$ cat config.mk
export PLATFORM = asap7
export DESIGN_NAME = dsp_goertzel_coeff_server
export DESIGN_NICKNAME = d
export VERILOG_FILES = /design/src/rtl/dsp_goertzel_coeff_server.sv
export SDC_FILE = /design/constraint.sdc
export NUM_CORES = 1
export LEC_CHECK = 0
export BUFFER_PORTS_ARGS = -buffer_cell BUFx2_ASAP7_75t_R
export CORE_AREA = 2.5 2.5 29.8 30
export CORNER = BC
export CTS_BUF_LIST = BUFx4_ASAP7_75t_R
export DETAILED_ROUTE_END_ITERATION = 6
export DIE_AREA = 0 0 32.3 32.5
export SYNTH_ARGS = -nofsm -noshare
export SYNTH_HDL_FRONTEND = slang
export SYNTH_SLANG_ARGS = --single-unit
$ cat constraint.sdc
# times in ps, capacitances in fF
create_clock -name sys_clk -period 410 [get_ports sys_clk]
set_input_delay 20.5 -clock sys_clk [delete_from_list [all_inputs] [get_ports sys_clk]]
set_output_delay 20.5 -clock sys_clk [all_outputs]
set_load 1 [all_outputs]
$ cat src/rtl/dsp_goertzel_coeff_server.sv
// dsp_goertzel_coeff_server: trig responder returning one Q2.14 sin/cos pair per request for a programmable bin sequence
// Optional feature macro: GCS_BIN_TAG_EN adds bin_tag_out (phase index of the current response).
// Ports:
//   sys_clk, sys_rst              clock, synchronous active-high reset
//   request_trig                  1-cycle request for the next coefficient pair
//   trig_ready                    1-cycle pulse, sin_out/cos_out valid
//   sin_out, cos_out              signed Q2.14 sin/cos of 2*pi*p/512
//   cfg_start_bin/bin_step/num_bins  sequence start, increment, length (0 acts as 1)
//   seq_restart                   reload pointer to cfg_start_bin, clear count
//   busy                          request in flight
//   err_overrun                   sticky, request seen while busy
//   bin_tag_out                   (GCS_BIN_TAG_EN only) p of current response
module dsp_goertzel_coeff_server #(
  parameter int PH_BITS = 9
) (
  input  logic               sys_clk,
  input  logic               sys_rst,
  input  logic               request_trig,
  output logic               trig_ready,
  output logic [15:0]        sin_out,
  output logic [15:0]        cos_out,
  input  logic [PH_BITS-1:0] cfg_start_bin,
  input  logic [PH_BITS-1:0] cfg_bin_step,
  input  logic [5:0]         cfg_num_bins,
  input  logic               seq_restart,
  output logic               busy,
  output logic               err_overrun
`ifdef GCS_BIN_TAG_EN
  ,
  output logic [PH_BITS-1:0] bin_tag_out
`endif
);
  localparam int QW = 1 << (PH_BITS - 2);
  localparam logic signed [127:0] PI60 = 128'sh3243F6A8885A308D;
  // Quarter-wave entry round(16384*sin(2*pi*a/2^PH_BITS)), evaluated at elaboration
  // with a 2^-60 fixed-point Taylor series so the table needs no external file.
  function automatic logic [15:0] qsin(input int a);
    logic signed [127:0] x, t, s;
    x = (128'(a) * PI60) >>> (PH_BITS - 1);
    t = x;
    s = x;
    for (int k = 1; k < 16; k++) begin
      t = (t * x) >>> 60;
      t = -((t * x) >>> 60) / 128'(2 * k * (2 * k + 1));
      s = s + t;
    end
    return 16'((s + (128'sd1 <<< 45)) >>> 46);
  endfunction
  // Odd quadrants read the table mirrored.
  function automatic logic [PH_BITS-2:0] raddr(input logic [PH_BITS-1:0] i);
    return i[PH_BITS-2] ? (PH_BITS-1)'(QW) - {1'b0, i[PH_BITS-3:0]} : {1'b0, i[PH_BITS-3:0]};
  endfunction
  logic [15:0] rom [QW+1];
  for (genvar g = 0; g <= QW; g++) begin : g_rom
    localparam logic [15:0] V = qsin(g);
    assign rom[g] = V;
  end
  typedef enum logic [1:0] {IDLE, ADDR, ROM, OUT} state_t;
  state_t state_q, state_d;
  logic [PH_BITS-1:0] ptr_q, ptr_d, p_q, pc;
  logic [5:0] cnt_q, cnt_d, cnt_inc, num;
  logic err_q, err_d, pend_q, pend_d, trig_q, wrap;
  logic [15:0] ms_q, mc_q, sin_q, cos_q;
  assign pc = p_q + PH_BITS'(QW);
  assign busy = state_q != IDLE;
  assign trig_ready = trig_q;
  assign sin_out = sin_q;
  assign cos_out = cos_q;
  assign err_overrun = err_q;
  always_comb begin
    state_d = state_q == IDLE ? (request_trig ? ADDR : IDLE) :
              state_q == ADDR ? ROM : state_q == ROM ? OUT : IDLE;
    num = cfg_num_bins == 6'd0 ? 6'd1 : cfg_num_bins;
    cnt_inc = cnt_q + 6'd1;
    // A restart seen mid-request is held until OUT so it overrides that advance.
    wrap = seq_restart | pend_q | (cnt_inc == num);
    err_d = ~seq_restart & (err_q | (request_trig & busy));
    ptr_d = ptr_q;
    cnt_d = cnt_q;
    pend_d = pend_q | seq_restart;
    if (state_q == OUT) begin
      ptr_d = wrap ? cfg_start_bin : ptr_q + cfg_bin_step;
      cnt_d = wrap ? 6'd0 : cnt_inc;
      pend_d = 1'b0;
    end else if (state_q == IDLE && seq_restart) begin
      ptr_d = cfg_start_bin;
      cnt_d = 6'd0;
      pend_d = 1'b0;
    end
  end
  always_ff @(posedge sys_clk) begin
    if (sys_rst) state_q <= IDLE;
    else state_q <= state_d;
  end
  always_ff @(posedge sys_clk) begin
    if (sys_rst) begin
      ptr_q <= cfg_start_bin;
      cnt_q <= '0;
      err_q <= 1'b0;
      pend_q <= 1'b0;
      trig_q <= 1'b0;
      sin_q <= '0;
      cos_q <= '0;
    end else begin
      ptr_q <= ptr_d;
      cnt_q <= cnt_d;
      err_q <= err_d;
      pend_q <= pend_d;
      trig_q <= state_q == OUT;
      if (state_q == OUT) begin
        sin_q <= p_q[PH_BITS-1] ? -ms_q : ms_q;
        cos_q <= pc[PH_BITS-1] ? -mc_q : mc_q;
      end
    end
  end
  always_ff @(posedge sys_clk) begin
    if (state_q == ADDR) p_q <= ptr_q;
    ms_q <= rom[raddr(p_q)];
    mc_q <= rom[raddr(pc)];
  end
`ifdef GCS_BIN_TAG_EN
  logic [PH_BITS-1:0] tag_q;
  always_ff @(posedge sys_clk) begin
    if (sys_rst) tag_q <= '0;
    else if (state_q == OUT) tag_q <= p_q;
  end
  assign bin_tag_out = tag_q;
`endif
endmodule

# Word-level counts from Yosys, hierarchy flattened
# Memories as Yosys holds them, arrays and structs flattened. A register that Yosys moved wholly into a read port is not among the register bits.
# Index checks and enable logic that the tools add are counted.
# classes
n_addsub,7
mul,0
div_mod_pow,0
magnitude_cmp,0
n_eq_ne,4
n_shift,0
mux,16
n_bitwise,8
n_reduce_logical,7
# op_table
operator,n
2-to-1 mux 9 bit,4
2-to-1 mux 16 bit,2
negation 16 bit,2
2-to-1 mux 6 bit,4
inverter 8 -> 9 bit,2
2-to-1 mux 8 bit,2
"subtractor 8 x 7 -> 8 bit, first input constant",2
"adder 9 x 8 -> 9 bit, second input constant",1
adder 9 bit,1
"adder 6 x 1 -> 6 bit, second input constant",1
== test 6 bit,1
zero test 6 bit,1
2-to-1 mux 2 bit,3
"== test 2 bit, second input constant",2
nonzero test 2 bit,2
bitwise OR 1 bit,3
nonzero test 3 bit,1
OR reduction 3 bit,1
AND 1 bit,2
"== test 2 x 1 -> 1 bit, second input constant",1
zero test 2 bit,1
logical AND 1 bit,1
2-to-1 mux 1 bit,1
inverter 1 bit,1
# word_totals
register_bits,61
latch_bits,0
ramBits,0
romBits,8192
input_bits,28
output_inout_bits,35
elab_cells,53
mem_count,2
# memory_table
memory,depth,width,rd,rd_ports_with_merged_regs,write_ports,line_no,text
(name not given),256,16,1,1,0,119,mc_q <= rom[raddr(pc)];
(name not given),256,16,1,1,0,118,ms_q <= rom[raddr(p_q)];

# Depth between registers and ports, before layout
# Gate-level depths: netlist of run 1.
# logic_depth
ltp_word,7
ltp_mapped,11
mapped_depth_nobuf,10

# Worst setup path after synthesis of run 1
# No wires, ideal clock.
# synth_path
path_kind,register to register
start,reg ptr_q[1]
end,reg ptr_q[8]
setup_time_ps,15.1
arrival_ps,228.3
required_time_ps,394.9
slack_ps,166.6
stages_incl_launch_ff,10
path_buffers,0
period_less_slack_ps,243.4
cell_sequence,DFFHQNx1 -> INVx1 -> FAx1 -> INVx1 -> MAJx2 -> AO221x1 -> AO222x2 -> AOI21x1 -> OA211x2 -> AO211x2
# synth_via
elab_chain_cells,4
# synth_rtl
item,line_no,text
"start, declared",60,"logic [PH_BITS-1:0] ptr_q, ptr_d, p_q, pc;"
"start signal, assigned",97,ptr_q <= cfg_start_bin;
"start signal, assigned",105,ptr_q <= ptr_d;
adder 9 bit,82,ptr_d = wrap ? cfg_start_bin : ptr_q + cfg_bin_step;
2-to-1 mux 9 bit,82,
2-to-1 mux 9 bit,81,if (state_q == OUT) begin
2-to-1 mux 9 bit,96,if (sys_rst) begin
# Every way passes these cells.
# A chain may end at the register's enable or synchronous reset.

# Worst setup path after layout of run 1
# layout_path
start,reg p_q[1]
end,reg ms_q[10]
# layout_via
elab_chain_cells,3
# layout_rtl
item,line_no,text
"start, declared",60,
"start signal, assigned",117,if (state_q == ADDR) p_q <= ptr_q;
subtractor 8 x 7 -> 8 bit,51,"return i[PH_BITS-2] ? (PH_BITS-1)'(QW) - {1'b0, i[PH_BITS-3:0]} : {1'b0, i[PH_BITS-3:0]};"
2-to-1 mux 8 bit *,51,
inverter 8 -> 9 bit (implied by the code) *,118,
"end, declared",63,"logic [15:0] ms_q, mc_q, sin_q, cos_q;"
# Mark *: on every way between the ends. The rest lies on a longest branch, timed or not.

==> results.tsv, run 1 <==
stage	metric	value	unit
global_routing	first-pass GRT wire length	8.91	mm
cts	Num CTS Buffers	9	
sta	Fin. Hold Viols	0	
detailed_routing	wire length on M3	2.86	mm
cts	post_cts resized	0	
synth	Synth cell types	53	
detailed_routing	WL/cell	3.42	um
layout	FF/Latch Area	26.7	um^2
cts	CTS root buf	BUFx4	
sta	Max Slew Vio Count	0	
power_and_ir_drop	Pwr Total	4.01	mW
place	Inst Count DP	1790	
cts	Post-CTS Hold Buffers	21	
sta	Worst slew margin	0.455	
floorplan	overall die height	32.5	um
sta	worst setup margin	65.9	ps
cts	CTS tree	done	
synth	Primary FF master, synth	DFFHQNx1	
sta	RSZ-0062 raised after global routing	no	
power_and_ir_drop	Max rail drop VDD	0.00850	V
critical_path	Required @ worst endpoint	453	ps
hold_path	hold crit path type	in2reg	
sta	minimum clock period	344	ps
sta	Hold WS	5.18	ps
layout	n_diodes	0	
layout	NumNets Final	1599	
critical_path	CP startpoint kind	flip-flop	
cts	CTS Sinks	91	
floorplan	Core Area	742	um^2
job	Max Cap Viol	0	
floorplan	row cnt	101	
power_and_ir_drop	Lkg Pwr	117	nW
floorplan	die width	32.3	um
floorplan	Initial Util	0.249	
detailed_routing	antenna viol nets, final	0	
place	Port Buffers	62	
critical_path	delay-heaviest family, CP	compound AO/OA/AOI/OAI gates	
critical_path	crit-path max FO	68	
cts	Worst-path clk slew	23	ps
critical_path	critical path's slowest cell	DFFHQNx3	
synth	largest area contributor in the netlist	DFFHQNx1	
detailed_routing	routed vias	17400	
synth	Post-Syn Area	185	um^2
critical_path	critical path data arrival time	387	ps
power_and_ir_drop	pwr dens	21200	nW/um^2
detailed_routing	M2 WL	1.96	mm
detailed_routing	Routed WL	6.24	mm
place	pre-CTS WS	87.8	ps
detailed_routing	M4 WL	1.09	mm
synth	sequential share of the synthesized area	0.144	
sta	Worst Tran Pin Value	174	ps
synth	Cells after Synth	1620	
synth	Synth Area per Inst	0.114	um^2
sta	Fmax	2.91	GHz
critical_path	critical-path cell list	BUFx6f -> NOR2x1 -> AO32x1 -> OR3x1 -> AOI221x1 -> OA31x2	
critical_path	type of destination of the critical path	flip-flop	
sta	Finish-stage setup viols	0	
sta	post-route setup TNS	0	ps
layout	share of layout cells above drive strength 1	0.391	
layout	Area growth, synth to finish	2.48	%
synth	Ys Warns	1	
synth	async set-reset flop share out of synthesis	0	
synth	Synth area leaders	DFFHQNx1 14%, AO21x1 10%, OA211x2 7.1%, OA21x2 5.5%, NAND2x1 5.3%	
critical_path	max incr delay on CP	74	ps
outcome	status	completed	
sta	Final Skew	4.45	ps
cts	clock tree buffer depth	2	
place	gp weighted congestion	0.669	
synth	Seq cells post-synth	91	
critical_path	WS Path Type	reg2reg	
cts	Clock H-tree levels	3	
layout	final std cells w/o fill	1828	
synth	post-synth net total	1649	
detailed_routing	Pre-antenna DRT Iters	6	
floorplan	I/O pin total	63	
cts	worst skew pair latency	52	ps
detailed_routing	Vias/cell	9.52	
layout	# fillers	3211	
detailed_routing	1st-iter DRT viols	823	
floorplan	die area	1050	um^2
sta	period utilisation layout	0.839	
layout	area of the multi-input gates	139	um^2
global_routing	gr usage total	0.0666	
critical_path	Crit path buffers/inverters	1	
place	detailed placer's ending HPWL	4.32	mm
global_routing	gr ovfl total	0	
cts	# Post-CTS Setup Buffers	0	
global_routing	largest net degree at the start of global routing	72	
global_routing	vias in the first global route	14500	
synth	top-area cell type share of the netlist area	0.144	
detailed_routing	drc violations	0	
==> per-stage QoR <==
step	area (um^2)	utilization
2_1_floorplan	185	-
6_report	189	0.255
4_1_cts	189	0.255
5_1_grt	189	0.255
3_3_place_gp	186	0.250
3_5_place_dp	186	0.250
==> registers in the layout, summed over array words and instances (netlist names), 2 cells and up <==
signal	flops
p_q	9
ptr_q	9
cos_out	16
ms_q	15
mc_q	15
sin_out	16
state_q	2
cnt_q	6
==> layout by cell type (no fill, tap or decap), drive strengths merged <==
cell type	instances
AOI21	35
AOI221	8
AOI211	16
AO32	56
FA	1
AOI22	15
NAND3	5
AO221	48
OA222	3
OA211	112
AND3	57
AO211	4
AND4	14
OR2	29
OA22	11
XNOR2	45
XOR2	23
OA33	8
NOR2	43
AND2	82
OAI21	34
AND5	4
MAJ	11
AO33	6
OAI22	13
DFFHQN	91
AO31	9
CKINVDC	1
OR5	4
OA21	99
NAND2	115
AO22	21
OR4	13
INV	85
AO222	10
NOR3	2
OA31	6
OR3	85
BUF	133
AO21	218
==> worst paths after layout <==
check | start | end | slack, ps | depth (start not counted)
setup / recovery | p_q[1]$_DFFE_PP_ | ms_q[10]$_SDFF_PN0_ | 66 | 6
hold / removal | cfg_start_bin[5] | ptr_q[5]$_DFFE_PP_ | 5 | 5
setup reg to reg | p_q[1]$_DFFE_PP_ | ms_q[10]$_SDFF_PN0_ | 66 | 6
hold reg to reg | pend_q$_SDFF_PP0_ | pend_q$_SDFF_PP0_ | 36 | 1
==> area by class of cell <==
type	instances	share of cell area
well taps	253	0.0390
clock inverters	6	0.00370
repair buffers	123	0.0550
flip-flops and latches	91	0.141
multi-input cells	1265	0.737
clock buffers	10	0.00540
inverters	80	0.0189
==> routing by layer <==
layer / share of wire / global-route usage / vias to the layer above
M7: 0 / 0 / -
M6: 0.0019 / 0.000748 / 0
M5: 0.051 / 0.0219 / 17
M4: 0.17 / 0.0286 / 296
M3: 0.46 / 0.129 / 2029
M2: 0.31 / 0.145 / 9087
M1: - / - / 5973
==> synthesized netlist by cell type (4+ instances only) <==
cell / count
AND2x2: 80
AND3x1: 57
AND4x1: 13
AO211x2: 4
AO21x1: 215
AO221x1: 48
AO222x2: 10
AO22x1: 21
AO31x2: 9
AO32x1: 56
AO33x2: 6
AOI211x1: 16
AOI21x1: 35
AOI221x1: 8
AOI22x1: 15
BUFx2: 132
BUFx3: 37
BUFx4f: 4
BUFx6f: 10
DFFHQNx1: 91
INVx1: 76
MAJx2: 11
NAND2x1: 111
NAND2x2: 4
NAND3x1: 5
NOR2x1: 43
OA211x2: 112
OA21x2: 99
OA22x2: 11
OA31x2: 6
OA33x2: 8
OAI21x1: 34
OAI22x1: 13
OR2x2: 28
OR3x1: 82
OR4x1: 13
OR5x1: 4
XNOR2x2: 42
XOR2x2: 23
==> worst min-delay path, delay by kind of cell <==
family	cells	cell delay (ps)
AO/OA/AOI/OAI	2	15
buffers and inverters	3	35
==> power breakdown <==
| group | switching, mW | internal (mW) | leakage [nW] |
|---|---|---|---|
| Clock | 0.128 | 0.0669 | 1.12 |
| Combinational | 1.69 | 1.53 | 102 |
| Sequential | 0.112 | 0.481 | 14.4 |
==> kinds of logic (layout without fill, tap and decap cells) <==
group | count (synthesis) | in the layout | synth area share
buffers and inverters | 264 | 219 | 0.101
adder cells (fa/ha/maj) | 12 | 12 | 0.00893
flip-flops | 91 | 91 | 0.144
AND/OR/NAND/NOR | 453 | 453 | 0.224
AO/OA/AOI/OAI | 732 | 732 | 0.463
XOR/XNOR | 68 | 68 | 0.0593
Power figures use the tool's default switching activity.
==> run 2: changes to the inputs <==
clock period = 330 ps   (was 410 ps; I/O delays follow)
==> results.tsv, run 2 (same netlist as run 1, synthesis figures left out) <==
stage	metric	value	unit
outcome	status	complete, but fails checks	
outcome	violated checks	negative setup slack	
detailed_routing	M4 WL	1.11	mm
floorplan	Initial Util	0.249	
sta	RSZ-0062 raised after global routing	yes	
sta	worst setup margin	-25.5	ps
floorplan	overall die height	32.5	um
sta	Fmax	2.81	GHz
cts	Clock H-tree levels	3	
place	Port Buffers	62	
power_and_ir_drop	Psw	2.42	mW
place	gp weighted congestion	0.676	
layout	most common cell after layout, fill and taps aside	AO21x1	
sta	post-route setup TNS	-111	ps
global_routing	vias in the first global route	15000	
critical_path	reg2reg setup slack	-25	ps
global_routing	first-pass GRT wire length	9.06	mm
detailed_routing	1st-iter DRT viols	608	
sta	Fin. Hold Viols	0	
critical_path	worst r2r path cells	8	
global_routing	largest net degree at the start of global routing	83	
critical_path	reg-to-reg endpoint	mc_q[0]$_SDFF_PN0_	
critical_path	CP startpoint kind	flip-flop	
layout	# fillers	3213	
cts	CTS Sinks	91	
detailed_routing	WL/cell	3.39	um
power_and_ir_drop	Clk pwr share	0.048	
critical_path	r2r startpoint	p_q[7]$_DFFE_PP_	
layout	share of layout cells above drive strength 1	0.402	
global_routing	gr ovfl total	0	
place	Inst Count DP	1816	
sta	Final Skew	4.60	ps
sta	Hold WS	3.26	ps
power_and_ir_drop	Lkg Pwr	120	nW
floorplan	row cnt	101	
cts	clock tree buffer depth	2	
floorplan	Core Area	742	um^2
cts	CTS tree	done	
sta	Worst slew margin	0.332	
detailed_routing	Routed WL	6.29	mm
layout	final std cells w/o fill	1855	
sta	Finish-stage setup viols	12	
sta	Worst Tran Pin Value	214	ps
layout	n_diodes	0	
sta	period utilisation layout	1.08	
detailed_routing	routed vias	17600	
sta	Max Slew Vio Count	0	
cts	Num CTS Buffers	9	
power_and_ir_drop	Switching Fraction	0.480	
global_routing	gr usage total	0.0676	
cts	Worst-path clk slew	22	ps
place	detailed placer's ending HPWL	4.47	mm
cts	worst skew pair latency	53	ps
detailed_routing	Pre-antenna DRT Iters	5	
cts	CTS root buf	BUFx4	
floorplan	die width	32.3	um
layout	NumNets Final	1626	
sta	minimum clock period	355	ps
power_and_ir_drop	pwr dens	26300	nW/um^2
critical_path	worst setup path endpoint	mc_q[0]$_SDFF_PN0_	
layout	most frequent cells in the layout	215 x AO21x1, 112 x OA211x2, 110 x NAND2x1	
power_and_ir_drop	Max rail drop VDD	0.0101	V
critical_path	CP startpoint	p_q[7]$_DFFE_PP_	
hold_path	hold crit path type	in2reg	
critical_path	Required @ worst endpoint	374	ps
critical_path	critical path data arrival time	400	ps
floorplan	I/O pin total	63	
detailed_routing	Vias/cell	9.49	
layout	fin util	0.259	
floorplan	die area	1050	um^2
detailed_routing	wire length on M3	2.85	mm
power_and_ir_drop	cell-internal power	2.62	mW
job	Max Cap Viol	0	
critical_path	WS Path Type	reg2reg	
power_and_ir_drop	Flop pwr share	0.145	
critical_path	crit-path max FO	82	
layout	Area growth, synth to finish	4.00	%
detailed_routing	drc violations	0	
power_and_ir_drop	Logic pwr share	0.807	
detailed_routing	antenna viol nets, final	0	
critical_path	type of destination of the critical path	flip-flop	
detailed_routing	M2 WL	1.96	mm
run 2: changes by cell type in the layout (fill, tap and decap cells not counted), sizes merged:
cell     change
INV          +1
BUF         +27
CKINVDC      -1
run 2: repair_timing:
item	in CTS	in global routing
endpoints found under the hold margin	15	0
hold buffers	23	0
setup buffers	0	0
resized for setup	0	1
endpoints found under the setup margin	0	2
run 2: through the flow:
stage	area, um^2	power [mW]	worst slack (ps)
global route	192	5.13	-0.284
finish	192	5.04	-25.5
floorplan	185	4.22	86.6
CTS	192	4.94	35.6
global placement	189	4.70	32.3
detailed placement	189	4.70	30.6
run 2: worst max-delay path: stages, from the launching register on:
cell and delay [ps]:
DFFHQNx2 49, BUFx24 23, NOR3x1 85, OR3x1 34
OA211x2 27, AO31x2 17, AOI211x1 14, OA21x2 21
AO21x1 12
run 2: how the worst min path moves through the flow:
| stage | from | end | depth (start not counted) |
|---|---|---|---|
| floorplan | cfg_start_bin[5] | ptr_q[5]$_DFFE_PP_ | 2 |
| global placement | cfg_start_bin[5] | ptr_q[5]$_DFFE_PP_ | 3 |
| detailed placement | cfg_start_bin[5] | ptr_q[5]$_DFFE_PP_ | 3 |
| CTS | cfg_start_bin[7] | ptr_q[7]$_DFFE_PP_ | 5 |
| global route | cfg_bin_step[4] | ptr_q[4]$_DFFE_PP_ | 4 |
| finish | sys_rst | trig_ready$_SDFF_PP0_ | 4 |
run 2: area by class of cell:
cell class / instances / area (um^2) / area share
Clock buffer: 10 / 1.02 / 0.00532
Clock inverter: 6 / 0.510 / 0.00266
Inverter: 80 / 3.57 / 0.0186
Multi-Input combinational cell: 1265 / 139 / 0.727
Sequential cell: 91 / 26.7 / 0.139
Tap cell: 253 / 7.38 / 0.0384
Timing Repair Buffer: 150 / 13.3 / 0.0695
run 2: metal layers:
layer | part of all wire | vias to the layer above | GRT usage
M7 | 0.00095 | - | 0.000628
M6 | 0.0025 | 2 | 0.000115
M5 | 0.053 | 21 | 0.0229
M4 | 0.18 | 302 | 0.0270
M3 | 0.45 | 2041 | 0.131
M2 | 0.31 | 9220 | 0.149
M1 | - | 6027 | -
run 2: power groups by stage:
stage,clock (mW),sequential (mW),combinational (mW)
floorplan,0,0.693,3.52
finish,0.243,0.729,4.07
global route,0.260,0.737,4.13
global placement,0,0.746,3.95
CTS,0.247,0.729,3.97
detailed placement,0,0.746,3.95
==> run 3: changes to the inputs <==
PLACE_DENSITY = 0.38   (was unset)
==> results.tsv, run 3 (same netlist as run 1, synthesis figures left out) <==
stage	metric	value	unit
place	Inst Count DP	1846	
job	Max Cap Viol	0	
floorplan	I/O pin total	63	
detailed_routing	antenna viol nets, final	0	
cts	CTS tree	done	
power_and_ir_drop	Switching Fraction	0.489	
sta	Max Slew Vio Count	0	
power_and_ir_drop	pwr dens	26500	nW/um^2
layout	final std cells w/o fill	1896	
floorplan	die width	32.3	um
critical_path	type of destination of the critical path	flip-flop	
power_and_ir_drop	Lkg Pwr	123	nW
floorplan	row cnt	101	
hold_path	hold crit path type	in2reg	
cts	Clock H-tree levels	3	
floorplan	overall die height	32.5	um
floorplan	Core Area	742	um^2
place	detailed placer's ending HPWL	5.49	mm
cts	Num CTS Buffers	9	
global_routing	first-pass GRT wire length	10.4	mm
detailed_routing	Vias/cell	9.32	
detailed_routing	M2 WL	2.88	mm
place	gp weighted congestion	0.633	
detailed_routing	WL/cell	3.98	um
cts	worst skew pair latency	58	ps
sta	minimum clock period	333	ps
detailed_routing	M4 WL	848	um
outcome	status	complete, but fails checks	
sta	period utilisation layout	1.01	
critical_path	critical path's slowest cell	DFFHQNx3	
critical_path	crit-path max FO	47	
sta	Worst Tran Pin Value	130	ps
sta	Final Skew	6.45	ps
critical_path	max incr delay on CP	68	ps
power_and_ir_drop	Flop pwr share	0.141	
floorplan	die area	1050	um^2
sta	Fin. Hold Viols	0	
global_routing	largest net degree at the start of global routing	48	
place	Port Buffers	62	
cts	CTS Sinks	91	
power_and_ir_drop	Pwr Total	5.18	mW
critical_path	WS Path Type	reg2reg	
critical_path	critical-path cell list	BUFx3 -> BUFx6f -> NOR2x1 -> OA21x2 -> AO21x1 -> AND3x1 -> AO221x1 -> AND3x1 -> AOI21x1	
power_and_ir_drop	cell-internal power	2.65	mW
sta	RSZ-0062 raised after global routing	no	
detailed_routing	Pre-antenna DRT Iters	4	
floorplan	Initial Util	0.249	
critical_path	Most Frequent Cell on Critical Path	AND3x1	
global_routing	gr ovfl total	0	
power_and_ir_drop	Clk pwr share	0.048	
layout	NumNets Final	1668	
critical_path	Required @ worst endpoint	376	ps
layout	n_diodes	0	
detailed_routing	Routed WL	7.54	mm
critical_path	critical path data arrival time	379	ps
outcome	violated checks	negative setup slack	
layout	Area growth, synth to finish	5.96	%
layout	most common cell after layout, fill and taps aside	AO21x1	
detailed_routing	wire length on M3	3.58	mm
layout	share of layout cells above drive strength 1	0.416	
sta	Finish-stage setup viols	1	
cts	Worst-path clk slew	24	ps
power_and_ir_drop	Logic pwr share	0.811	
cts	clock tree buffer depth	2	
detailed_routing	drc violations	0	
detailed_routing	routed vias	17700	
global_routing	gr usage total	0.0819	
detailed_routing	1st-iter DRT viols	550	
layout	most frequent cells in the layout	215 x AO21x1, 112 x OA211x2, 111 x NAND2x1	
cts	post_cts resized	0	
global_routing	vias in the first global route	14800	
critical_path	CP startpoint kind	flip-flop	
sta	worst setup margin	-3.25	ps
cts	CTS root buf	BUFx4	
power_and_ir_drop	Psw	2.53	mW
power_and_ir_drop	Max rail drop VDD	0.00756	V
sta	Fmax	3.00	GHz
sta	Worst slew margin	0.594	
sta	Hold WS	6.00	ps
==> run 3: layer usage <==
metal  up-vias  global-route usage  part of all wire
M1        6111                   -                 -
M2       10000               0.187              0.38
M3        1379               0.164              0.47
M4         164              0.0279              0.11
M5           2              0.0177             0.031
M6           2            0.000173           0.00013
M7           -            0.000681           0.00093
==> run 3: power groups by stage <==
stage                     registers [mW]  clock network (mW)  logic, mW
after floorplan                    0.693                   0       3.52
after global placement             0.751                   0       4.14
after detailed placement           0.751                   0       4.12
after CTS                          0.733               0.256       4.14
after global routing               0.742               0.270       4.30
final                              0.730               0.248       4.20
==> run 3: stage by stage <==
stage / TNS (ps) / setup WS [ps] / cell area (um^2) / utilization
finish: -3.25 / -3.25 / 196 / 0.264
global route: 0 / 7.02 / 196 / 0.264
CTS: 0 / 32.2 / 196 / 0.263
detailed placement: 0 / 31.2 / 191 / 0.258
global placement: 0 / 27.7 / 191 / 0.258
floorplan: 0 / 86.6 / 185 / -
==> run 3: critical path, delay by kind of cell (launching register included) <==
family / cells / cell delay, ps
compound gates: 4 / 80
buf+inv: 2 / 48
flops: 1 / 68
simple gates: 3 / 86
==> run 3: path summary, 6_finish.rpt <==
check / to / slack (ps) / start / cells after the start
max reg2reg: ms_q[9]$_SDFF_PN0_ / -3 / p_q[1]$_DFFE_PP_ / 9
min reg2reg: pend_q$_SDFF_PP0_ / 37 / pend_q$_SDFF_PP0_ / 1
max: ms_q[9]$_SDFF_PN0_ / -3 / p_q[1]$_DFFE_PP_ / 9
min: ptr_q[5]$_DFFE_PP_ / 6 / cfg_bin_step[5] / 4
==> run 3: cell type report <==
type,instances,area (um^2)
Fill cell,3523,547
Multi-Input combinational cell,1265,139
Sequential cell,91,26.7
Timing Repair Buffer,192,16.9
Tap cell,253,7.38
Inverter,80,3.57
Clock buffer,9,0.919
Clock inverter,6,0.729
==> run 3: repair_timing <==
item / 4_1_cts / 5_1_grt
endpoints found under the setup margin: 0 / 0
hold buffers: 34 / 1
endpoints found under the hold margin: 14 / 1
setup buffers: 0 / 0
